This design was run with a modified .lib file in place of the original IHP SG13G2 PDK's. Gate delays, capacitances and power were changed (see the excerpt below), so these are not the results of the original IHP SG13G2. The PDK's .lef, .gds and wire RC files are unchanged.

**config.mk**
```make
export PLATFORM = ihp-sg13g2
export DESIGN_NAME = lcd_bus_scheduler
export DESIGN_NICKNAME = d
export VERILOG_FILES = /design/src/rtl/lcd_pkg.sv /design/src/rtl/lcd_delay_timer.sv /design/src/rtl/lcd_bus_scheduler.sv
export SDC_FILE = /design/constraint.sdc
export NUM_CORES = 1
export LEC_CHECK = 0
export BUFFER_PORTS_ARGS = -buffer_cell sg13g2_buf_2
export CORE_MARGIN = 25
export CORE_UTILIZATION = 53
export DETAILED_ROUTE_END_ITERATION = 7
export GPL_TIMING_DRIVEN = 0
export LIB_FILES = /design/modified/sg13g2_stdcell_typ_1p20V_25C.lib
export PLACE_DENSITY = 0.88
export SETUP_SLACK_MARGIN = 0.1
export SYNTH_ARGS = -nofsm -noshare
export SYNTH_HDL_FRONTEND = slang
export SYNTH_HIERARCHICAL = 1
export SYNTH_SLANG_ARGS = --single-unit
```
**constraint.sdc**
```tcl
create_clock -name clk -period 3.2 [get_ports clk]
set_clock_uncertainty 0.15 [all_clocks]
set_input_delay 0.48 -clock clk [delete_from_list [all_inputs] [get_ports clk]]
set_output_delay 0.48 -clock clk [all_outputs]
set_load 0.01 [all_outputs]
```
**src/rtl/lcd_pkg.sv**
```systemverilog
// lcd_pkg: shared FSM states, init ROM and HD44780 command constants for the LCD bus scheduler
package lcd_pkg;
  typedef enum logic [2:0] {S_POWERUP, S_SETUP, S_PULSE, S_HOLD, S_EXEC, S_IDLE} lcd_state_t;
  localparam int INIT_LEN = 8;
  localparam logic [7:0] CLEAR      = 8'h01;
  localparam logic [7:0] HOME       = 8'h02;
  localparam logic [7:0] FUNC_8B_2L = 8'h38;
  localparam logic [7:0] DISP_ON    = 8'h0C;
  localparam logic [7:0] ENTRY_INC  = 8'h06;
  localparam logic [7:0] INIT_ROM [INIT_LEN] = '{8'h30, 8'h30, 8'h30, FUNC_8B_2L, 8'h08, CLEAR, ENTRY_INC, DISP_ON};
  // clear (0x01) and home (0x02/0x03) are the only instructions needing the long execution wait
  function automatic logic is_long_cmd(input logic rs, input logic [7:0] d);
    return !rs && d[7:2] == 6'd0;
  endfunction
endpackage

```
**src/rtl/lcd_delay_timer.sv**
```systemverilog
// lcd_delay_timer: loadable down-counter that holds at zero and flags it
//   clk      system clock
//   i_load   load i_value this cycle (also used as the reset path by the parent)
//   i_value  count to load; a value of N-1 gives a state lasting N cycles
//   o_done   count has reached zero
module lcd_delay_timer #(
  parameter int CNT_W = 21
) (
  input  logic             clk,
  input  logic             i_load,
  input  logic [CNT_W-1:0] i_value,
  output logic             o_done
);
  logic [CNT_W-1:0] r_cnt;
  assign o_done = r_cnt == '0;
  always_ff @(posedge clk)
    r_cnt <= i_load ? i_value : o_done ? r_cnt : r_cnt - CNT_W'(1);
endmodule

```
**src/rtl/lcd_bus_scheduler.sv**
```systemverilog
// lcd_bus_scheduler: HD44780 8-bit bus owner running power-up init, then round-robin cmd/chr writes
//   clk, rst                       clock, synchronous active-high reset
//   cmd_valid/cmd_data/cmd_ready   instruction requester (RS=0)
//   chr_valid/chr_data/chr_ready   character requester (RS=1)
//   init_done, busy                status
//   RS, RW, E, data                LCD pins
module lcd_bus_scheduler
  import lcd_pkg::*;
#(
  parameter int T_POWERUP   = 2_000_000,
  parameter int T_SETUP     = 4,
  parameter int T_PULSE     = 25,
  parameter int T_HOLD      = 4,
  parameter int T_EXEC      = 2_500,
  parameter int T_EXEC_LONG = 82_000,
  parameter int CNT_W       = 21
) (
  input  logic       clk,
  input  logic       rst,
  input  logic       cmd_valid,
  input  logic [7:0] cmd_data,
  output logic       cmd_ready,
  input  logic       chr_valid,
  input  logic [7:0] chr_data,
  output logic       chr_ready,
  output logic       init_done,
  output logic       busy,
  output logic       RS,
  output logic       RW,
  output logic       E,
  output logic [7:0] data
);
  lcd_state_t       r_state, w_next;
  logic [2:0]       r_idx;
  logic             r_ptr, r_rs, r_init_done;
  logic [7:0]       r_data;
  logic             w_done, w_load, w_long, w_last, w_grant;
  logic [CNT_W-1:0] w_value;
  // r_ptr: 0 favours the command port, 1 the character port
  assign w_grant   = r_state == S_IDLE && r_init_done;
  assign cmd_ready = w_grant && cmd_valid && (!chr_valid || !r_ptr);
  assign chr_ready = w_grant && chr_valid && (!cmd_valid || r_ptr);
  assign w_last    = r_idx == 3'(INIT_LEN - 1);
  assign w_long    = is_long_cmd(r_rs, r_data) || (!r_init_done && r_idx == 3'd0);
  always_comb begin
    w_next = r_state;
    case (r_state)
      S_POWERUP: w_next = w_done ? S_SETUP : S_POWERUP;
      S_SETUP:   w_next = w_done ? S_PULSE : S_SETUP;
      S_PULSE:   w_next = w_done ? S_HOLD : S_PULSE;
      S_HOLD:    w_next = w_done ? S_EXEC : S_HOLD;
      S_EXEC:    w_next = !w_done ? S_EXEC : (r_init_done || w_last) ? S_IDLE : S_SETUP;
      S_IDLE:    w_next = (cmd_ready || chr_ready) ? S_SETUP : S_IDLE;
      default:   w_next = S_POWERUP;
    endcase
  end
  // every state change reloads the timer with the new state's length minus one
  assign w_load  = rst || w_next != r_state;
  assign w_value = rst               ? CNT_W'(T_POWERUP - 1) :
                   w_next == S_SETUP ? CNT_W'(T_SETUP - 1) :
                   w_next == S_PULSE ? CNT_W'(T_PULSE - 1) :
                   w_next == S_HOLD  ? CNT_W'(T_HOLD - 1) :
                   w_next == S_EXEC  ? (w_long ? CNT_W'(T_EXEC_LONG - 1) : CNT_W'(T_EXEC - 1)) : '0;
  lcd_delay_timer #(.CNT_W(CNT_W)) u_timer (
    .clk     (clk),
    .i_load  (w_load),
    .i_value (w_value),
    .o_done  (w_done)
  );
  always_ff @(posedge clk) begin
    if (rst) begin
      r_state     <= S_POWERUP;
      r_idx       <= '0;
      r_ptr       <= 1'b0;
      r_rs        <= 1'b0;
      r_data      <= '0;
      r_init_done <= 1'b0;
    end else begin
      r_state <= w_next;
      if (r_state == S_POWERUP && w_done) begin
        r_rs   <= 1'b0;
        r_data <= INIT_ROM[0];
      end
      if (r_state == S_EXEC && w_done && !r_init_done) begin
        if (w_last) r_init_done <= 1'b1;
        else begin
          r_idx  <= r_idx + 3'd1;
          r_rs   <= 1'b0;
          r_data <= INIT_ROM[r_idx + 3'd1];
        end
      end
      if (cmd_ready) begin
        r_rs   <= 1'b0;
        r_data <= cmd_data;
        r_ptr  <= 1'b1;
      end
      if (chr_ready) begin
        r_rs   <= 1'b1;
        r_data <= chr_data;
        r_ptr  <= 1'b0;
      end
    end
  end
  assign E         = r_state == S_PULSE;
  assign RS        = r_rs;
  assign RW        = 1'b0;
  assign data      = r_data;
  assign busy      = r_state != S_IDLE;
  assign init_done = r_init_done;
endmodule
```
**ihp-sg13g2_excerpts/config.mk**
```make
# Excerpt of ihp-sg13g2/config.mk
# A value set with ?= is a default, which the design's own settings replace.
export DONT_USE_CELLS += \
sg13g2_lgcp_1 \
sg13g2_sighold \
sg13g2_slgcp_1 \
sg13g2_dfrbp_2
export IO_PLACER_V ?= Metal2
export IO_PLACER_H ?= Metal3
export CORE_MARGIN ?= 17.5
export PLACE_DENSITY ?= 0.65
export MIN_ROUTING_LAYER    ?= Metal2
export MAX_ROUTING_LAYER    ?= Metal5
```
**ihp-sg13g2_excerpts/tech.lef**
```lef
# Excerpt of ihp-sg13g2/lef/sg13g2_tech.lef
LAYER Metal2
  TYPE ROUTING ;
  DIRECTION VERTICAL ;
  PITCH 0.48 ;
  WIDTH 0.20 ;
END Metal2
LAYER Metal3
  TYPE ROUTING ;
  DIRECTION HORIZONTAL ;
  PITCH 0.42 ;
  WIDTH 0.20 ;
END Metal3
LAYER Metal4
  TYPE ROUTING ;
  DIRECTION VERTICAL ;
  PITCH 0.48 ;
  WIDTH 0.20 ;
END Metal4
LAYER Metal5
  TYPE ROUTING ;
  DIRECTION HORIZONTAL ;
  PITCH 0.42 ;
  WIDTH 0.20 ;
END Metal5
# Excerpt of ihp-sg13g2/lef/sg13g2_stdcell.lef
SITE CoreSite
  CLASS CORE ;
  SIZE 0.48 BY 3.78 ;
END CoreSite
```
**ihp-sg13g2_excerpts/setRC.tcl**
```tcl
# Excerpt of ihp-sg13g2/setRC.tcl
# kohm/um and pF/um, for estimates until the routed wires are extracted.
set_layer_rc -layer Metal2 -resistance 2.53519E-03 -capacitance 1.69121E-04
set_layer_rc -layer Metal3 -resistance 1.54329E-03 -capacitance 1.82832E-04
set_layer_rc -layer Metal4 -resistance 6.31424E-04 -capacitance 1.66454E-04
set_layer_rc -layer Metal5 -resistance 6.84051E-04 -capacitance 8.57431E-05
set_wire_rc -signal -resistance 2.07259E-03 -capacitance 1.73072E-04
set_wire_rc -clock -resistance 2.48603E-03 -capacitance 1.44812E-04
```
**ihp-sg13g2_excerpts/modified/cells.lib**
```liberty
/* modified .lib (not the original values) */
/* Excerpt of the modified library that the flow read. It holds, for a selection of cell families,
   the type with the most total area after synthesis (run 1). It also covers part of the worst setup
   path after synthesis (run 1). Some of that path's arcs have their delay table, with only the
   index points near the path's slews and loads. Of an arc's conditions, only those that set its
   delay on the path are kept. Further tables are examples, with their first few index points only.
   Everything else is left out. */
/* /design/modified/sg13g2_stdcell_typ_1p20V_25C.lib (modified) */
library (sg13g2_stdcell_typ_1p20V_25C) {
  delay_model : table_lookup;
  capacitive_load_unit (1,pf);
  leakage_power_unit : "1pW";
  time_unit : "1ns";
  voltage_unit : "1V";
  input_threshold_pct_fall : 50;
  input_threshold_pct_rise : 50;
  nom_voltage : 1.2;
  output_threshold_pct_fall : 50;
  output_threshold_pct_rise : 50;
  slew_lower_threshold_pct_fall : 20;
  slew_lower_threshold_pct_rise : 20;
  slew_upper_threshold_pct_fall : 80;
  slew_upper_threshold_pct_rise : 80;
  power_lut_template (POWER_7x7ds1) {
    variable_1 : input_transition_time;
    variable_2 : total_output_net_capacitance;
  }
  lu_table_template (TIMING_DELAY_7x7ds1) {
    variable_1 : input_net_transition;
    variable_2 : total_output_net_capacitance;
  }
  power_lut_template (passive_POWER_7x1ds1) {
    variable_1 : input_transition_time;
  }
  cell (sg13g2_a21oi_1) {
    area : 9.072;
    cell_leakage_power : 90.4368;
    pin (Y) {
      direction : "output";
      function : "!((A1*A2)+B1)";
    }
    pin (A1) {
      direction : "input";
      capacitance : 0.00280295;
      rise_capacitance : 0.00277691;
      fall_capacitance : 0.00282899;
    }
    pin (A2) {
      direction : "input";
      capacitance : 0.00283603;
      rise_capacitance : 0.00287911;
      fall_capacitance : 0.00279294;
    }
    pin (B1) {
      direction : "input";
      capacitance : 0.00267681;
      rise_capacitance : 0.00274238;
      fall_capacitance : 0.00261124;
    }
  }
  cell (sg13g2_a221oi_1) {
    area : 14.5152;
    pin (Y) {
      direction : "output";
      function : "!((A1*A2)+(B1*B2)+C1)";
      timing () {
        related_pin : "A2";
        timing_sense : negative_unate;
        timing_type : combinational;
        when : "(A1 * !B1 * !B2 * !C1)";
        cell_fall (TIMING_DELAY_7x7ds1) {
          index_1 ("0.0186, 0.0966, 0.174");
          index_2 ("0.001, 0.0234");
          values ( \
            "0.0767316, 0.215888", \
            "0.122867, 0.267799", \
            "0.155783, 0.314244" \
          );
        }
      }
    }
    pin (A1) {
      direction : "input";
      capacitance : 0.00275889;
      rise_capacitance : 0.00273536;
      fall_capacitance : 0.00278242;
    }
    pin (A2) {
      direction : "input";
      capacitance : 0.0027923;
      rise_capacitance : 0.00283721;
      fall_capacitance : 0.0027474;
    }
    pin (B1) {
      direction : "input";
      capacitance : 0.00271981;
      rise_capacitance : 0.00271208;
      fall_capacitance : 0.00272755;
    }
    pin (B2) {
      direction : "input";
      capacitance : 0.00280915;
      rise_capacitance : 0.00286928;
      fall_capacitance : 0.00274902;
    }
    pin (C1) {
      direction : "input";
      capacitance : 0.00265599;
      rise_capacitance : 0.00272803;
      fall_capacitance : 0.00258394;
    }
  }
  cell (sg13g2_and2_1) {
    area : 9.072;
    cell_leakage_power : 88.0704;
    pin (X) {
      direction : "output";
      function : "(A*B)";
    }
    pin (A) {
      direction : "input";
      capacitance : 0.00221203;
      rise_capacitance : 0.0022136;
      fall_capacitance : 0.00221044;
    }
    pin (B) {
      direction : "input";
      capacitance : 0.00220642;
      rise_capacitance : 0.00225286;
      fall_capacitance : 0.00215998;
    }
  }
  cell (sg13g2_and4_2) {
    area : 16.3296;
    pin (X) {
      direction : "output";
      function : "(A*B*C*D)";
      timing () {
        related_pin : "B";
        timing_sense : positive_unate;
        timing_type : combinational;
        cell_rise (TIMING_DELAY_7x7ds1) {
          index_1 ("0.174, 0.3294, 0.6408, 1.263");
          index_2 ("0.001, 0.0468");
          values ( \
            "0.33663, 0.495535", \
            "0.404012, 0.567844", \
            "0.507027, 0.680479", \
            "0.655425, 0.8507" \
          );
        }
      }
    }
    pin (A) {
      direction : "input";
      capacitance : 0.00206509;
      rise_capacitance : 0.00205751;
      fall_capacitance : 0.00207269;
    }
    pin (B) {
      direction : "input";
      capacitance : 0.00216854;
      rise_capacitance : 0.0022026;
      fall_capacitance : 0.0021345;
    }
    pin (C) {
      direction : "input";
      capacitance : 0.00216664;
      rise_capacitance : 0.00220875;
      fall_capacitance : 0.00212453;
    }
    pin (D) {
      direction : "input";
      capacitance : 0.00217248;
      rise_capacitance : 0.00222277;
      fall_capacitance : 0.00212218;
    }
  }
  cell (sg13g2_buf_8) {
    area : 23.5872;
    cell_leakage_power : 678.836;
    pin (X) {
      direction : "output";
      function : "A";
    }
    pin (A) {
      direction : "input";
      capacitance : 0.00865144;
      rise_capacitance : 0.00879594;
      fall_capacitance : 0.00850695;
    }
  }
  cell (sg13g2_dfrbpq_1) {
    area : 48.9888;
    cell_leakage_power : 377.782;
    pin (Q) {
      direction : "output";
      function : "IQ";
      timing () {
        related_pin : "CLK";
        timing_sense : non_unate;
        timing_type : rising_edge;
        cell_fall (TIMING_DELAY_7x7ds1) {
          index_1 ("0.0186, 0.0966, 0.174");
          index_2 ("0.001, 0.0234");
          values ( \
            "0.195942, 0.26558", \
            "0.243705, 0.313503", \
            "0.275815, 0.345576" \
          );
        }
      }
    }
    pin (CLK) {
      direction : "input";
      capacitance : 0.00235423;
      rise_capacitance : 0.00252395;
      fall_capacitance : 0.00215622;
      internal_power () {
        rise_power (passive_POWER_7x1ds1) {
          index_1 ("0.0186, 0.0966, 0.174");
          values ( \
            "0.0102735, 0.00991427, 0.00993882" \
          );
        }
      }
    }
    pin (D) {
      direction : "input";
      capacitance : 0.00120668;
      rise_capacitance : 0.0011981;
      fall_capacitance : 0.00121526;
    }
    pin (RESET_B) {
      direction : "input";
      capacitance : 0.00432366;
      rise_capacitance : 0.0043321;
      fall_capacitance : 0.00431662;
    }
    ff (IQ,IQN) {
      clear : "RESET_B'";
      clocked_on : "CLK";
      next_state : "D";
    }
  }
  cell (sg13g2_dlygate4sd2_1) {
    area : 14.5152;
    pin (X) {
      direction : "output";
      function : "A";
      timing () {
        related_pin : "A";
        timing_sense : positive_unate;
        timing_type : combinational;
        cell_rise (TIMING_DELAY_7x7ds1) {
          index_1 ("0.0186, 0.0966");
          index_2 ("0.0234, 0.039, 0.0648");
          values ( \
            "0.371188, 0.439804, 0.553011", \
            "0.428711, 0.497455, 0.610845" \
          );
        }
      }
    }
    pin (A) {
      direction : "input";
      capacitance : 0.00149748;
      rise_capacitance : 0.00148233;
      fall_capacitance : 0.00151264;
    }
  }
  cell (sg13g2_inv_1) {
    area : 5.4432;
    cell_leakage_power : 40.322;
    pin (Y) {
      direction : "output";
      function : "!(A)";
      timing () {
        related_pin : "A";
        timing_sense : negative_unate;
        timing_type : combinational;
        cell_rise (TIMING_DELAY_7x7ds1) {
          index_1 ("0.0966, 0.174");
          index_2 ("0.001, 0.0234");
          values ( \
            "0.0462067, 0.14776", \
            "0.0573728, 0.186795" \
          );
        }
      }
    }
    pin (A) {
      direction : "input";
      capacitance : 0.00223661;
      rise_capacitance : 0.00227698;
      fall_capacitance : 0.00219625;
    }
  }
  cell (sg13g2_mux2_1) {
    area : 18.144;
    cell_leakage_power : 229.095;
    pin (X) {
      direction : "output";
      function : "(!S*A0)+(S*A1)";
      timing () {
        related_pin : "A0";
        timing_sense : positive_unate;
        timing_type : combinational;
        cell_rise (TIMING_DELAY_7x7ds1) {
          index_1 ("0.0186, 0.0966");
          index_2 ("0.001, 0.0234");
          values ( \
            "0.0886492, 0.167891", \
            "0.128499, 0.208114" \
          );
        }
      }
    }
    pin (A0) {
      direction : "input";
      capacitance : 0.00214102;
      rise_capacitance : 0.00217372;
      fall_capacitance : 0.00210832;
    }
    pin (A1) {
      direction : "input";
      capacitance : 0.00222115;
      rise_capacitance : 0.00225371;
      fall_capacitance : 0.00218859;
    }
    pin (S) {
      direction : "input";
      capacitance : 0.00388874;
      rise_capacitance : 0.00392437;
      fall_capacitance : 0.0038531;
    }
  }
  cell (sg13g2_nand2_1) {
    area : 7.2576;
    cell_leakage_power : 51.9972;
    pin (Y) {
      direction : "output";
      function : "!(A*B)";
    }
    pin (A) {
      direction : "input";
      capacitance : 0.00199129;
      rise_capacitance : 0.00202007;
      fall_capacitance : 0.00196251;
    }
    pin (B) {
      direction : "input";
      capacitance : 0.0020549;
      rise_capacitance : 0.00213626;
      fall_capacitance : 0.00197354;
    }
  }
  cell (sg13g2_nand2b_1) {
    area : 9.072;
    pin (Y) {
      direction : "output";
      function : "!(!A_N*B)";
      timing () {
        related_pin : "B";
        timing_sense : negative_unate;
        timing_type : combinational;
        cell_fall (TIMING_DELAY_7x7ds1) {
          index_1 ("0.0186, 0.0966");
          index_2 ("0.001, 0.0234");
          values ( \
            "0.0579188, 0.202734", \
            "0.0935887, 0.256988" \
          );
        }
      }
    }
    pin (A_N) {
      direction : "input";
      capacitance : 0.0015471;
      rise_capacitance : 0.00156775;
      fall_capacitance : 0.00152646;
    }
    pin (B) {
      direction : "input";
      capacitance : 0.00208751;
      rise_capacitance : 0.00216916;
      fall_capacitance : 0.00200586;
    }
  }
  cell (sg13g2_nor2_1) {
    area : 7.2576;
    cell_leakage_power : 97.0205;
    pin (Y) {
      direction : "output";
      function : "!(A+B)";
      internal_power () {
        related_pin : "B";
        rise_power (POWER_7x7ds1) {
          index_1 ("0.0186, 0.0966, 0.174");
          index_2 ("0.001, 0.0234");
          values ( \
            "0.00208262, 0.00247215", \
            "0.00200484, 0.002236", \
            "0.00214851, 0.00221537" \
          );
        }
      }
    }
    pin (A) {
      direction : "input";
      capacitance : 0.00249336;
      rise_capacitance : 0.00246999;
      fall_capacitance : 0.00251673;
    }
    pin (B) {
      direction : "input";
      capacitance : 0.00239363;
      rise_capacitance : 0.00245407;
      fall_capacitance : 0.00233318;
    }
  }
  cell (sg13g2_nor3_1) {
    area : 9.072;
    pin (Y) {
      direction : "output";
      function : "!(A+B+C)";
      timing () {
        related_pin : "C";
        timing_sense : negative_unate;
        timing_type : combinational;
        cell_rise (TIMING_DELAY_7x7ds1) {
          index_1 ("0.0966, 0.174, 0.3294");
          index_2 ("0.001, 0.0234");
          values ( \
            "0.128684, 0.459365", \
            "0.1552, 0.508192", \
            "0.192282, 0.604492" \
          );
        }
      }
    }
    pin (A) {
      direction : "input";
      capacitance : 0.002469;
      rise_capacitance : 0.00243551;
      fall_capacitance : 0.00250249;
    }
    pin (B) {
      direction : "input";
      capacitance : 0.00247825;
      rise_capacitance : 0.00247037;
      fall_capacitance : 0.00248614;
    }
    pin (C) {
      direction : "input";
      capacitance : 0.00237698;
      rise_capacitance : 0.00244047;
      fall_capacitance : 0.0023135;
    }
  }
  cell (sg13g2_o21ai_1) {
    area : 9.072;
    cell_leakage_power : 131.706;
    pin (Y) {
      direction : "output";
      function : "!((A1+A2)*B1)";
      timing () {
        related_pin : "A1";
        timing_sense : negative_unate;
        timing_type : combinational;
        cell_rise (TIMING_DELAY_7x7ds1) {
          index_1 ("0.0186, 0.0966");
          index_2 ("0.001, 0.0234");
          values ( \
            "0.0768677, 0.257171", \
            "0.109651, 0.294437" \
          );
        }
      }
      internal_power () {
        related_pin : "B1";
        rise_power (POWER_7x7ds1) {
          index_1 ("0.0186, 0.0966, 0.174");
          index_2 ("0.001, 0.0234, 0.039");
          values ( \
            "0.00134639, 0.00175468, 0.00174862", \
            "0.00122446, 0.00156704, 0.00159802", \
            "0.00134234, 0.00145203, 0.00156044" \
          );
        }
      }
    }
    pin (A1) {
      direction : "input";
      capacitance : 0.00279839;
      rise_capacitance : 0.00287527;
      fall_capacitance : 0.0027215;
    }
    pin (A2) {
      direction : "input";
      capacitance : 0.0027727;
      rise_capacitance : 0.00292786;
      fall_capacitance : 0.00261754;
    }
    pin (B1) {
      direction : "input";
      capacitance : 0.00266399;
      rise_capacitance : 0.00273868;
      fall_capacitance : 0.0025893;
    }
  }
  cell (sg13g2_or2_1) {
    area : 9.072;
    pin (X) {
      direction : "output";
      function : "(A+B)";
      timing () {
        related_pin : "A";
        timing_sense : positive_unate;
        timing_type : combinational;
        cell_rise (TIMING_DELAY_7x7ds1) {
          index_1 ("0.0966, 0.174, 0.3294");
          index_2 ("0.001, 0.0234, 0.039");
          values ( \
            "0.106625, 0.182432, 0.232006", \
            "0.133947, 0.210745, 0.260272", \
            "0.173494, 0.252454, 0.301864" \
          );
        }
      }
    }
    pin (A) {
      direction : "input";
      capacitance : 0.00207375;
      rise_capacitance : 0.00206581;
      fall_capacitance : 0.00208168;
    }
    pin (B) {
      direction : "input";
      capacitance : 0.00192958;
      rise_capacitance : 0.00197313;
      fall_capacitance : 0.00188603;
    }
  }
  cell (sg13g2_or4_1) {
    area : 14.5152;
    cell_leakage_power : 103.01;
    pin (X) {
      direction : "output";
      function : "(A+B+C+D)";
    }
    pin (A) {
      direction : "input";
      capacitance : 0.00217379;
      rise_capacitance : 0.00218486;
      fall_capacitance : 0.00216273;
    }
    pin (B) {
      direction : "input";
      capacitance : 0.00209761;
      rise_capacitance : 0.00212709;
      fall_capacitance : 0.00206813;
    }
    pin (C) {
      direction : "input";
      capacitance : 0.00207009;
      rise_capacitance : 0.00211291;
      fall_capacitance : 0.00202727;
    }
    pin (D) {
      direction : "input";
      capacitance : 0.00200112;
      rise_capacitance : 0.00208872;
      fall_capacitance : 0.00191353;
    }
  }
  cell (sg13g2_tiehi) {
    area : 7.2576;
    cell_leakage_power : 56.3241;
    pin (L_HI) {
      direction : "output";
      function : "1";
    }
  }
  cell (sg13g2_xor2_1) {
    area : 14.5152;
    cell_leakage_power : 171.88;
    pin (X) {
      direction : "output";
      function : "(A^B)";
      timing () {
        related_pin : "A";
        timing_sense : non_unate;
        timing_type : combinational;
        cell_rise (TIMING_DELAY_7x7ds1) {
          index_1 ("0.0186, 0.0966, 0.174");
          index_2 ("0.001, 0.0234, 0.039");
          values ( \
            "0.0610752, 0.198294, 0.292274", \
            "0.0908332, 0.232718, 0.327004", \
            "0.109044, 0.261695, 0.356771" \
          );
        }
      }
    }
    pin (A) {
      direction : "input";
      capacitance : 0.00471112;
      rise_capacitance : 0.00476719;
      fall_capacitance : 0.00465504;
    }
    pin (B) {
      direction : "input";
      capacitance : 0.0042112;
      rise_capacitance : 0.00427775;
      fall_capacitance : 0.00414465;
    }
  }
}
```
(results with the modified .lib)
=== Yosys cells after proc, flatten, opt, wreduce, memory -nomap -nowiden ===
Memories as Yosys holds them, arrays and structs flattened.
Cells that the tools add are included.

* Output and inout bits: 15
* Bits in read-only memories: 64
* Input port bits: 20
* Word-level logic and storage cells: 82
* Memories kept: 1
* Register bits: 38

{| class="wikitable"
|+ Memories
! memory !! depth !! bits a word !! rd ports !! clocked after Yosys merged registers in !! wr ports !! line !! text
|-
| (no name shown) || 8 || 8 || 1 || 0 || 0 || lcd_bus_scheduler.sv:89 || <nowiki>r_data <= INIT_ROM[r_idx + 3'd1];</nowiki>
|}

* Equality and inequality tests: 13
* Bitwise gates (word level): 2
* $lt $le $gt $ge: 1
* Muxes and demuxes: 28
* Reductions and logical operators: 28
* $add $sub $neg: 2

{| class="wikitable"
|+ Operators by type and width
! operator !! count
|-
| 17-bit two-way mux || 5
|-
| 21-bit two-way mux || 3
|-
| 8-bit two-way mux || 7
|-
| 21-bit zero test || 1
|-
| 21-bit by 1-bit subtractor with 21-bit output, second input constant || 1
|-
| 3-bit one-hot mux with 6 select lines || 1
|-
| 3-bit by 2-bit == test with 1-bit output, second input constant || 4
|-
| 3-bit == test, second input constant || 4
|-
| 3-bit two-way mux || 4
|-
| 1-bit logical AND || 10
|-
| 1-bit two-way mux || 7
|-
| 3-bit by 1-bit == test with 1-bit output, second input constant || 2
|-
| 3-bit zero test || 2
|-
| 6-bit zero test || 1
|-
| 1-bit logical OR || 6
|-
| 1-bit zero test || 5
|-
| 4-bit greater-or-equal comparator, second input constant || 1
|-
| 3-bit inverter with 4-bit output || 1
|-
| 2-bit AND reduction || 2
|-
| 3-bit by 1-bit adder with 3-bit output, second input constant || 1
|-
| 3-bit inequality test || 1
|-
| 3-bit inequality test, second input constant || 1
|-
| 2-bit two-way mux || 1
|-
| 2-bit inequality test, second input constant || 1
|-
| 2 further kinds || 2
|}

=== Logic depth before layout (Yosys ltp) ===
Gate-level depths: netlist (run 1).

* Depth after elaboration: 14
* Gate-level depth with buffers: 13
* Depth with buffers taken out: 11

=== By module ===
Netlist (run 1), hierarchy kept.

{| class="wikitable"
|+ By module, submodules not included
! module !! area an instance (µm²) !! sequential area each (µm²) !! instances !! cells each
|-
| lcd_delay_timer || 2226.2 || 1028.8 || 1 || 139
|-
| lcd_bus_scheduler || 2162.5 || 832.8 || 1 || 159
|}

=== Least setup slack after synthesis (run 1) ===
No wires, ideal clock.

* Path kind: register -> register
* From: register u_timer.r_cnt[0]
* To: register u_timer.r_cnt[5]
* Library setup time: 0.154 ns
* Arrival: 2.903 ns
* Clock period less this slack: 3.207 ns
* Stages on the path, launching flop included: 12
* Setup slack: -0.007 ns
* Cells stage by stage: dfrbpq_1 nor4_2 and4_2 and2_1 buf_4 nand2b_1 nor3_1 or2_1 a221oi_1 inv_1 dlygate4sd2_1 a21o_1

* Elaborated cells between the ends (all ways): 22

{| class="wikitable"
|+ RTL lines
! what !! line !! text
|-
| start, declared || lcd_delay_timer.sv:14 || <nowiki>logic [CNT_W-1:0] r_cnt;</nowiki>
|-
| start signal, assigned || lcd_delay_timer.sv:17 || <nowiki>r_cnt <= i_load ? i_value : o_done ? r_cnt : r_cnt - CNT_W'(1);</nowiki>
|-
| 21-bit zero test * || lcd_delay_timer.sv:15 || <nowiki>assign o_done = r_cnt == '0;</nowiki>
|-
| via w_done || lcd_bus_scheduler.sv:37 || <nowiki>logic w_done, w_load, w_long, w_last, w_grant;</nowiki>
|-
| 3-bit two-way mux (tied with other cells) || lcd_bus_scheduler.sv:52 || <nowiki>S_EXEC: w_next = !w_done ? S_EXEC : (r_init_done || w_last) ? S_IDLE : S_SETUP;</nowiki>
|-
| 3-bit one-hot mux with 6 select lines * || lcd_bus_scheduler.sv:47 || <nowiki>case (r_state)</nowiki>
|-
| 3-bit inequality test * || lcd_bus_scheduler.sv:58 || <nowiki>assign w_load = rst || w_next != r_state;</nowiki>
|-
| 1-bit logical OR * || lcd_bus_scheduler.sv:58 ||
|-
| via w_load || lcd_bus_scheduler.sv:37 ||
|-
| 2-bit inequality test (no line) or 21-bit two-way mux (tied branches) || n/a ||
|}

Mark *: on every way through the listed nets, which the timed path passes. The rest lies on a longest branch. The select of a mux whose other input is x is not followed.
A chain may end at the register's enable or synchronous reset.

=== Final worst setup path (run 1) ===
Ends and elaborated chain as after synthesis.

=== Cells and area after synthesis (run 1), for the excerpt's cell types ===
{| class="wikitable"
|+ Cells by type
! cell type !! count !! total area (µm²)
|-
| dfrbpq_1 || 38 || 1861.6
|-
| o21ai_1 || 34 || 308.4
|-
| nor2_1 || 27 || 196.0
|-
| a21oi_1 || 21 || 190.5
|-
| nor3_1 || 19 || 172.4
|-
| nand2_1 || 23 || 166.9
|-
| a221oi_1 || 11 || 159.7
|-
| inv_1 || 21 || 114.3
|-
| nand2b_1 || 10 || 90.7
|-
| and2_1 || 8 || 72.6
|-
| xor2_1 || 4 || 58.1
|-
| mux2_1 || 3 || 54.4
|-
| buf_8 || 2 || 47.2
|-
| or4_1 || 2 || 29.0
|-
| or2_1 || 2 || 18.1
|-
| and4_2 || 1 || 16.3
|-
| dlygate4sd2_1 || 1 || 14.5
|-
| tiehi || 2 || 14.5
|-
| other types (21) || 69 || 803.4
|-
| total || 298 || 4388.6
|}

=== Worst setup path after synthesis (run 1), arc by arc ===
No wires, ideal clock.

* Path kind: register -> register
* Clock arrival at the launching flip-flop: 0.0000 ns

{| class="wikitable"
|+ Arc by arc
! cell type !! timing arc !! edge in and out !! input transition (ns) !! load (pF) !! cell delay (ns)
|-
| dfrbpq_1 || CLK->Q || rise->fall || 0.0000 || 0.0172 || 0.2348
|-
| nor4_2 || A->Y || fall->rise || 0.0772 || 0.0171 || 0.3656
|-
| and4_2 || B->X || rise->rise || 0.3300 || 0.0174 || 0.4630
|-
| and2_1 || A->X || rise->rise || 0.1200 || 0.0039 || 0.1800
|-
| buf_4 || A->X || rise->rise || 0.0594 || 0.0328 || 0.1878
|-
| nand2b_1 || B->Y || rise->fall || 0.0799 || 0.0107 || 0.1550
|-
| nor3_1 || C->Y || fall->rise || 0.1215 || 0.0103 || 0.2776
|-
| or2_1 || A->X || rise->rise || 0.2840 || 0.0086 || 0.1884
|-
| a221oi_1 || A2->Y || rise->fall || 0.0597 || 0.0022 || 0.1086
|-
| inv_1 || A->Y || fall->rise || 0.1074 || 0.0116 || 0.0976
|-
| dlygate4sd2_1 || A->X || rise->rise || 0.0808 || 0.0283 || 0.4386
|-
| a21o_1 || A1->X || rise->rise || 0.1959 || 0.0012 || 0.2057
|}

* Arrival: 2.9027 ns
* Required time: 2.8961 ns
* Setup slack: -0.0066 ns

(results with the modified .lib)
==> impl_metrics.py, run 1 <==
metrics = {
    "run_status": {
        "status": "finished, final reports clean",
    },
    "worst_setup_path": {
        "critPathMaxFanout": 8,
        "worstSetupStartpoint": "u_timer/r_cnt[0]",
        "regToRegSetupSlack_ns": 0.19,
        "path_class": "flip-flop to flip-flop",
        "endpoint_kind": "flip-flop",
        "r2r-start": "u_timer/r_cnt[0]",
        "critPathLaunchType": "flip-flop",
        "crit_arrival_ns": 3.11,
        "worstPathRequired_ns": 3.29,
    },
    "logic_synthesis": {
        "ys_warn_count": 4,
        "ys_seq_area_share_pct": 42.4,
        "synthCells": 298,
        "synth.cell_area_um2": 4390,
        "synth.avg_cell_area_um2": 14.7,
        "ys_seq_elements": 38,
        "synth.distinct_cells": 39,
    },
    "global_routing": {
        "antenna_found_initial": 0,
        "grt_max_degree": 9,
        "track_usage_pct": 6.88,
        "grt_pass1_wl_um": 15200,
        "grt_pass1_vias": 2409,
        "grt-ovfl-total": 0,
    },
    "final_layout": {
        "multi_input_area_um2": 2290,
        "fin_nets": 429,
        "layout-drive-gt1-share_pct": 19.3,
        "regArea_um2": 1870,
        "final_design_area_no_fill_um2": 5540,
        "fillers": 383,
        "syn_to_final_growth_pct": 26.3,
        "antenna_cells": 0,
    },
    "floorplanning": {
        "die_w_um": 141,
        "initial_core_util_pct": 55.9,
        "rows": 23,
        "n_tap_cell": 0,
        "fp.dieArea_um2": 19900,
        "core_area_um2": 7850,
        "ios": 35,
        "die_h_um": 141,
    },
    "timing": {
        "worstMarginPinSlew_ns": 0.391,
        "slew_violations": 0,
        "finalHoldViolCount": 0,
        "hold_ws_ns": 0.190,
        "fin_crit_sh_pct": 94.1,
        "setup_viol": 0,
        "fmax_mhz": 332,
        "period_needed_ns": 3.01,
        "slew_headroom_pct": 84.4,
        "rsz0062_at_grt": "true",
        "drv_fanout": 0,
        "fin_setup_tns_ns": 0,
    },
    "power": {
        "peakVddDrop_mv": 1.14,
        "power_density_nw_per_um2": 165,
        "p_leak_nw": 163,
    },
    "clock_network": {
        "cts_inserted_buffers": 9,
        "cts_root_buffer": "buf_4",
        "cts_tree": "done",
        "clk_pin_slew_ns": 0.07,
        "clkLatencyLatePin_ns": 0.39,
        "htreeDepth": 3,
        "clock-sinks": 38,
        "clockBufferDepth": 2,
    },
    "detailed_routing": {
        "post_drt_wl_per_cell_um": 24.5,
        "wl_metal4_um": 901,
        "totalWireLength_um": 10000,
        "dr_total_vias": 2529,
        "drc": 0,
        "vias_per_cell": 6.18,
        "first_iter_violations": 219,
        "firstDrtPassIters": 4,
        "wl_metal2_um": 4830,
        "postRouteAntennaNets": 0,
        "top_layer": "Metal5",
        "routed-wl-metal3_um": 4240,
    },
    "placement": {
        "port_buffers": 33,
        "post-dp-hpwl_um": 7520,
        "gp_congestion": 0.554,
        "place_area_um2": 5070,
    },
    "hold_path": {
        "min_from": "chr_data[0]",
        "min_path_type": "primary input to flip-flop",
    },
    "flow_run": {
        "maxCapViolCount": 0,
    },
}
## worst paths after layout
check,endpoint,cells past startpoint
max,u_timer/r_cnt[5],13
min,data[0],3
max reg2reg,u_timer/r_cnt[5],13
min reg2reg,u_timer/r_cnt[20],2
## logic make-up after synthesis
family	count (synthesis)	share of synthesized area, %
xor+xnor	7	2.32
flops	38	42.4
compound gates	89	21.2
other cells	3	0.496
buf+inv	34	6.20
simple gates	124	26.1
mux	3	1.24
## repair_timing
action                     4_1_cts  5_1_grt
gates resized for setup         15       20
setup endpoints to repair       34       31
hold buffers                     0        0
pin swaps                        7       10
setup buffers                   11        5
cloned                           0        0
## worst max-delay path, stage by stage (launching register included)
cell and delay [ns]:
dfrbpq_2 0.26, nor4_2 0.28, and4_2 0.40, and2_1 0.20, buf_8 0.16, buf_16 0.12, nand2b_1 0.13, nor3_2 0.16
or2_1 0.15, a221oi_1 0.12, inv_2 0.10, dlygate4sd1_1 0.30, buf_8 0.18, a21o_1 0.14
## metal layers
layer	up-vias	global-route usage, %
Metal1	1266	-
Metal2	1115	18.0
Metal3	146	10.3
Metal4	2	0.117
Metal5	-	0
## synthesized netlist by cell type
master / number / share of area (%)
tielo: 1 / 0.17
nand2b_2: 1 / 0.33
buf_4: 3 / 0.99
and3_1: 4 / 1.2
nor2_2: 1 / 0.25
mux2_1: 3 / 1.2
nand2b_1: 10 / 2.1
buf_1: 5 / 0.83
o21ai_1: 34 / 7.0
nand3_1: 5 / 1.0
a21oi_1: 21 / 4.3
nor2b_1: 4 / 0.83
buf_2: 1 / 0.21
a22oi_1: 11 / 2.7
dfrbpq_1: 38 / 42
and4_2: 1 / 0.37
inv_2: 1 / 0.17
xnor2_1: 3 / 0.99
and4_1: 1 / 0.33
nand2_1: 23 / 3.8
nor4_2: 2 / 0.99
nor2_1: 27 / 4.5
tiehi: 2 / 0.33
nand3b_1: 5 / 1.4
nor4_1: 5 / 1.2
nor3_2: 1 / 0.37
dlygate4sd2_1: 1 / 0.33
a21o_1: 12 / 3.5
buf_8: 2 / 1.1
and2_1: 8 / 1.7
xor2_1: 4 / 1.3
nor3_1: 19 / 3.9
nand4_1: 1 / 0.25
inv_1: 21 / 2.6
or2_1: 2 / 0.41
or3_1: 1 / 0.29
a221oi_1: 11 / 3.6
or4_1: 2 / 0.66
nand2_2: 1 / 0.25
## cell usage in the layout (no fill, tap or decap), types with 4 or more instances in the layout
cell	Yosys	routed
tielo	1	4
a21o_1	12	12
a221oi_1	11	11
buf_1	5	24
nor4_1	5	4
nand3_1	5	5
a22oi_1	11	11
buf_8	2	7
and3_1	4	4
inv_1	21	20
nor2_1	27	27
dfrbpq_1	38	35
a21oi_1	21	19
nand2_1	23	23
o21ai_1	34	34
nor3_1	19	15
nand3b_1	5	5
buf_2	1	39
nand2b_1	10	10
tiehi	2	38
nor3_2	1	5
buf_4	3	11
and2_1	8	8
xor2_1	4	4
## sequential cells by signal (all words and copies together) (netlist names)
signal,count
r_ptr,1
u_timer/r_cnt,21
r_state,3
init_done,1
r_idx,3
data,8
RS,1
## per-stage QoR
step	instances	utilization (%)	setup slack [ns]	total power [W]
floorplan	337	-	0.101	0.000680
global placement	370	63.5	-0.406	0.000700
detailed placement	383	64.7	-0.873	0.000708
CTS	405	68.4	0.106	0.000914
global route	409	70.6	-0.0267	0.000959
finish	409	70.6	0.188	0.000917
## area by class of cell
class                   count  share of cell area, %
multi-input cells         223                   41.3
flip-flops and latches     38                   33.7
repair buffers             61                   11.5
tie cells                  42                   5.50
plain buffers              12                   3.08
clock buffers              11                   2.69
inverters                  22                   2.23
## report_power, final
group          switching (W)  internal [W]
Clock               0.000103      0.000101
Sequential         0.0000134      0.000615
Combinational      0.0000463     0.0000381
No activity file was read; power rests on OpenSTA's default activity.
==> run 2, diff against run 1 <==
CTS_BUF_LIST = sg13g2_buf_4 sg13g2_buf_8 sg13g2_buf_16   (was default)
(results with the modified .lib)
==> impl_metrics.py, run 2 (synthesis gave the netlist of run 1 again) <==
metrics = {
    "clock_network": {
        "htreeDepth": 3,
        "clockBufferDepth": 2,
        "clk_pin_slew_ns": 0.07,
        "clkLatencyLatePin_ns": 0.38,
        "cts_root_buffer": "buf_4",
        "cts_inserted_buffers": 9,
        "cts_tree": "done",
        "clock-sinks": 38,
    },
    "placement": {
        "post-dp-hpwl_um": 7520,
        "port_buffers": 33,
        "place_area_um2": 5070,
        "pre_cts_ws_ns": -0.873,
        "gp_congestion": 0.554,
    },
    "flow_run": {
        "maxCapViolCount": 0,
    },
    "final_layout": {
        "antenna_cells": 0,
        "largest_register_ff_count": 21,
        "syn_to_final_growth_pct": 26.1,
        "top_register": "u_timer/r_cnt",
        "final_design_area_no_fill_um2": 5530,
        "fillers": 384,
        "final_cell_mix": "tiehi, buf_2, dfrbpq_1",
        "final_common_cell": "tiehi",
        "fin_util_pct": 70.5,
        "fin_nets": 429,
        "layout-drive-gt1-share_pct": 18.8,
    },
    "global_routing": {
        "grt.busiest_layer": "Metal2",
        "grt_pass1_wl_um": 15200,
        "grt-ovfl-total": 0,
        "antenna_found_initial": 0,
        "grt_pass1_vias": 2407,
        "use_metal4_pct": 0.117,
        "track_usage_pct": 6.87,
        "grt_max_degree": 9,
        "use_metal2_pct": 18.0,
        "grt_use_metal3_pct": 10.3,
    },
    "worst_setup_path": {
        "endpoint_kind": "flip-flop",
        "crit_path_top_delay_cell": "and4_2",
        "path_cells": "nor4_2, and4_2, and2_1, buf_8, buf_16, nand2b_1, nor3_2, or2_1, a221oi_1, inv_2, dlygate4sd1_1, buf_8, a21o_1",
        "critPathLaunchType": "flip-flop",
        "cp_common_cell": "buf_8",
        "cp_slowest_stage_delay_ns": 0.40,
        "worstPathRequired_ns": 3.29,
        "crit_arrival_ns": 3.10,
        "critPathMaxFanout": 8,
        "path_class": "flip-flop to flip-flop",
    },
    "power": {
        "p_leak_nw": 164,
        "power_w": 0.000906,
        "power_density_nw_per_um2": 164,
        "peakVddDrop_mv": 1.13,
    },
    "detailed_routing": {
        "first_iter_violations": 225,
        "totalWireLength_um": 9980,
        "vias_per_cell": 6.21,
        "firstDrtPassIters": 4,
        "postRouteAntennaNets": 0,
        "dr_total_vias": 2539,
        "post_drt_wl_per_cell_um": 24.4,
        "drc": 0,
    },
    "timing": {
        "finalHoldViolCount": 0,
        "slew_headroom_pct": 84.1,
        "worstMarginPinSlew_ns": 0.399,
        "setup_viol": 0,
        "drv_fanout": 0,
        "fmax_mhz": 332,
        "slew_violations": 0,
        "rsz0062_at_grt": "true",
        "fin_crit_sh_pct": 94.1,
        "setup_slack_ns": 0.190,
        "period_needed_ns": 3.01,
    },
    "floorplanning": {
        "core_area_um2": 7850,
        "fp.dieArea_um2": 19900,
        "die_w_um": 141,
        "ios": 35,
        "die_h_um": 141,
        "rows": 23,
        "initial_core_util_pct": 55.9,
        "n_tap_cell": 0,
    },
    "hold_path": {
        "min_path_type": "primary input to flip-flop",
    },
    "run_status": {
        "status": "finished, final reports clean",
    },
}
## run 2: cell count changes in the layout (fill, tap and decap cells not counted), sizes merged
cell  previous run  this run
buf             83        81
inv             22        24
## run 2: worst max-delay path, delay by kind of cell (launching register included)
family                 cells  cell delay [ns]
AND/OR/NAND/NOR            6             1.33
buffers and inverters      5             0.86
flip-flops                 1             0.26
AO/OA/AOI/OAI              2             0.26
## run 2: power by group
part / internal [W] / total, W / switching [W]
combinational: 0.0000381 / 0.0000844 / 0.0000463
clock: 0.0000921 / 0.000194 / 0.000102
sequential: 0.000615 / 0.000628 / 0.0000130
## run 2: metal layers
metal   wire length [um]  vias to the layer above
Metal5               104                        -
Metal4               824                        8
Metal3              4200                      139
Metal2              4850                     1126
Metal1                 -                     1266
## run 2: final timing paths
kind	start	endpoint	slack, ns	cells after the start
setup reg to reg	u_timer/r_cnt[0]	u_timer/r_cnt[5]	0.19	13
setup / recovery	u_timer/r_cnt[0]	u_timer/r_cnt[5]	0.19	13
hold / removal	chr_data[0]	data[0]	0.19	3
hold reg to reg	u_timer/r_cnt[20]	u_timer/r_cnt[20]	0.28	2
## run 2: repair_timing
item,CTS,global route
setup endpoints to repair,34,31
pin swaps,7,10
hold buffers,0,0
cloned,0,0
gates resized for setup,15,20
setup buffers,11,5
## run 2: final cells by class
type                    count  area (um2)  area share (%)
repair buffers             61         639            11.5
inverters                  22         123            2.23
clock buffers               9         131            2.36
flip-flops and latches     38        1870            33.7
clock inverters             2        10.9           0.197
plain buffers              12         171            3.08
tie cells                  42         305            5.51
multi-input cells         223        2290            41.3
## run 2: through the flow
step | setup TNS [ns] | instances | hold WS (ns)
4_1_cts | 0 | 405 | 0.160
2_1_floorplan | 0 | 337 | 0.212
3_5_place_dp | -17.78 | 383 | 0.247
6_report | 0 | 409 | 0.194
3_3_place_gp | -5.44 | 370 | 0.244
5_1_grt | -0.0302 | 409 | 0.147
==> run 3, diff against run 2 <==
GPL_TIMING_DRIVEN = default   (was 0)
(results with the modified .lib)
==> impl_metrics.py, run 3 (synthesis gave the netlist of run 1 again) <==
metrics = {
    "worst_setup_path": {
        "path_cells": "nor4_2, and4_2, and2_1, nand2b_1, nor3_2, or2_1, a221oi_1, inv_1, buf_1, buf_2, nor3_1, a21o_1",
        "crit_path_top_delay_cell": "and4_2",
        "worstPathRequired_ns": 3.29,
        "critPathMaxFanout": 6,
        "endpoint_kind": "flip-flop",
        "cp_slowest_stage_delay_ns": 0.39,
        "crit_arrival_ns": 3.04,
        "path_delay_family": "simple AND/OR/NAND/NOR gates",
        "critPathLaunchType": "flip-flop",
        "worst-path-buf-inv": 3,
        "regToRegSetupSlack_ns": 0.25,
        "path_class": "flip-flop to flip-flop",
    },
    "timing": {
        "worstMarginPinSlew_ns": 0.368,
        "slew_violations": 0,
        "period_needed_ns": 2.95,
        "fin_crit_sh_pct": 92.2,
        "hold_ws_ns": 0.192,
        "finalHoldViolCount": 0,
        "fin_setup_tns_ns": 0,
        "fmax_mhz": 339,
        "rsz0062_at_grt": "true",
        "setup_viol": 0,
        "slew_headroom_pct": 85.3,
        "drv_fanout": 0,
    },
    "flow_run": {
        "maxCapViolCount": 0,
    },
    "floorplanning": {
        "core_area_um2": 7850,
        "die_h_um": 141,
        "die_w_um": 141,
        "fp.dieArea_um2": 19900,
        "ios": 35,
        "rows": 23,
        "initial_core_util_pct": 55.9,
        "n_tap_cell": 0,
    },
    "final_layout": {
        "regArea_um2": 1860,
        "layout-drive-gt1-share_pct": 14.7,
        "multi_input_area_um2": 2270,
        "final_cell_mix": "dfrbpq_1, tiehi, buf_2",
        "fin_nets": 415,
        "top_register": "u_timer/r_cnt",
        "fillers": 381,
        "syn_to_final_growth_pct": 18.3,
        "antenna_cells": 0,
        "largest_register_ff_count": 21,
    },
    "global_routing": {
        "track_usage_pct": 6.17,
        "grt_pass1_vias": 2375,
        "grt-ovfl-total": 0,
        "antenna_found_initial": 0,
        "grt_max_degree": 9,
        "grt_pass1_wl_um": 13800,
    },
    "detailed_routing": {
        "wl_metal2_um": 4140,
        "wl_metal4_um": 459,
        "dr_total_vias": 2386,
        "totalWireLength_um": 8630,
        "first_iter_violations": 293,
        "drc": 0,
        "top_layer": "Metal4",
        "postRouteAntennaNets": 0,
        "firstDrtPassIters": 4,
        "vias_per_cell": 6.04,
        "routed-wl-metal3_um": 4030,
        "post_drt_wl_per_cell_um": 21.8,
    },
    "clock_network": {
        "htreeDepth": 3,
        "cts_inserted_buffers": 9,
        "clk_pin_slew_ns": 0.07,
        "hold_buffers": 0,
        "cts_tree": "done",
        "clkLatencyLatePin_ns": 0.38,
        "clock-sinks": 38,
        "clockBufferDepth": 2,
        "cts_root_buffer": "buf_4",
    },
    "placement": {
        "post-dp-hpwl_um": 6740,
        "port_buffers": 33,
        "gp_congestion": 0.557,
    },
    "run_status": {
        "status": "finished, final reports clean",
    },
    "power": {
        "peakVddDrop_mv": 2.58,
        "p_leak_nw": 180,
        "power_density_nw_per_um2": 171,
        "power_w": 0.000887,
    },
    "hold_path": {
        "min_path_type": "primary input to flip-flop",
    },
}
## run 3: cell type report
| cell class | count | area share [%] |
|---|---|---|
| Clock buffer | 9 | 2.52 |
| Inverter | 22 | 2.34 |
| Timing Repair Buffer | 59 | 9.54 |
| Sequential cell | 38 | 35.9 |
| Multi-Input combinational cell | 223 | 43.7 |
| Clock inverter | 2 | 0.210 |
| Tie cell | 42 | 5.87 |
## run 3: worst paths after layout
check / startpoint / endpoint / depth (start not counted)
setup / recovery: u_timer/r_cnt[7] / u_timer/r_cnt[1] / 12
hold / removal: chr_data[0] / data[0] / 3
setup reg to reg: u_timer/r_cnt[7] / u_timer/r_cnt[1] / 12
hold reg to reg: u_timer/r_cnt[20] / u_timer/r_cnt[20] / 2
## run 3: what timing repair did
| action | in CTS | in global routing |
|---|---|---|
| setup buffers | 1 | 3 |
| pin swaps | 1 | 2 |
| gates resized for setup | 0 | 7 |
| endpoints found under the setup margin | 1 | 27 |
| endpoints found under the hold margin | 0 | 0 |
## run 3: metal layers
layer,vias up,GRT usage (%)
Metal1,1240,-
Metal3,88,10.2
Metal4,0,0
Metal2,1058,15.0
Metal5,-,0
## run 3: worst register-to-register path: cells and delay by family, from the launching register on
kind | cells | stage delay (ns)
and+or+nand+nor | 7 | 1.49
AOI/OAI and AO/OA | 2 | 0.29
buffers and inverters | 3 | 0.58
DFF | 1 | 0.28
## run 3: metrics by stage
step	setup WS [ns]	cells	util [%]	instance area [um2]
3_5_place_dp	0.108	380	63.6	4990
6_report	0.248	395	66.2	5190
4_1_cts	0.157	392	65.5	5140
5_1_grt	-0.00813	395	66.2	5190
3_3_place_gp	0.259	380	63.6	4990
2_1_floorplan	0.101	337	-	4680
## run 3: where the power goes
part,internal [W],total [W],switching (W)
clock,0.0000921,0.000190,0.0000976
sequential,0.000614,0.000628,0.0000134
combinational,0.0000304,0.0000696,0.0000391
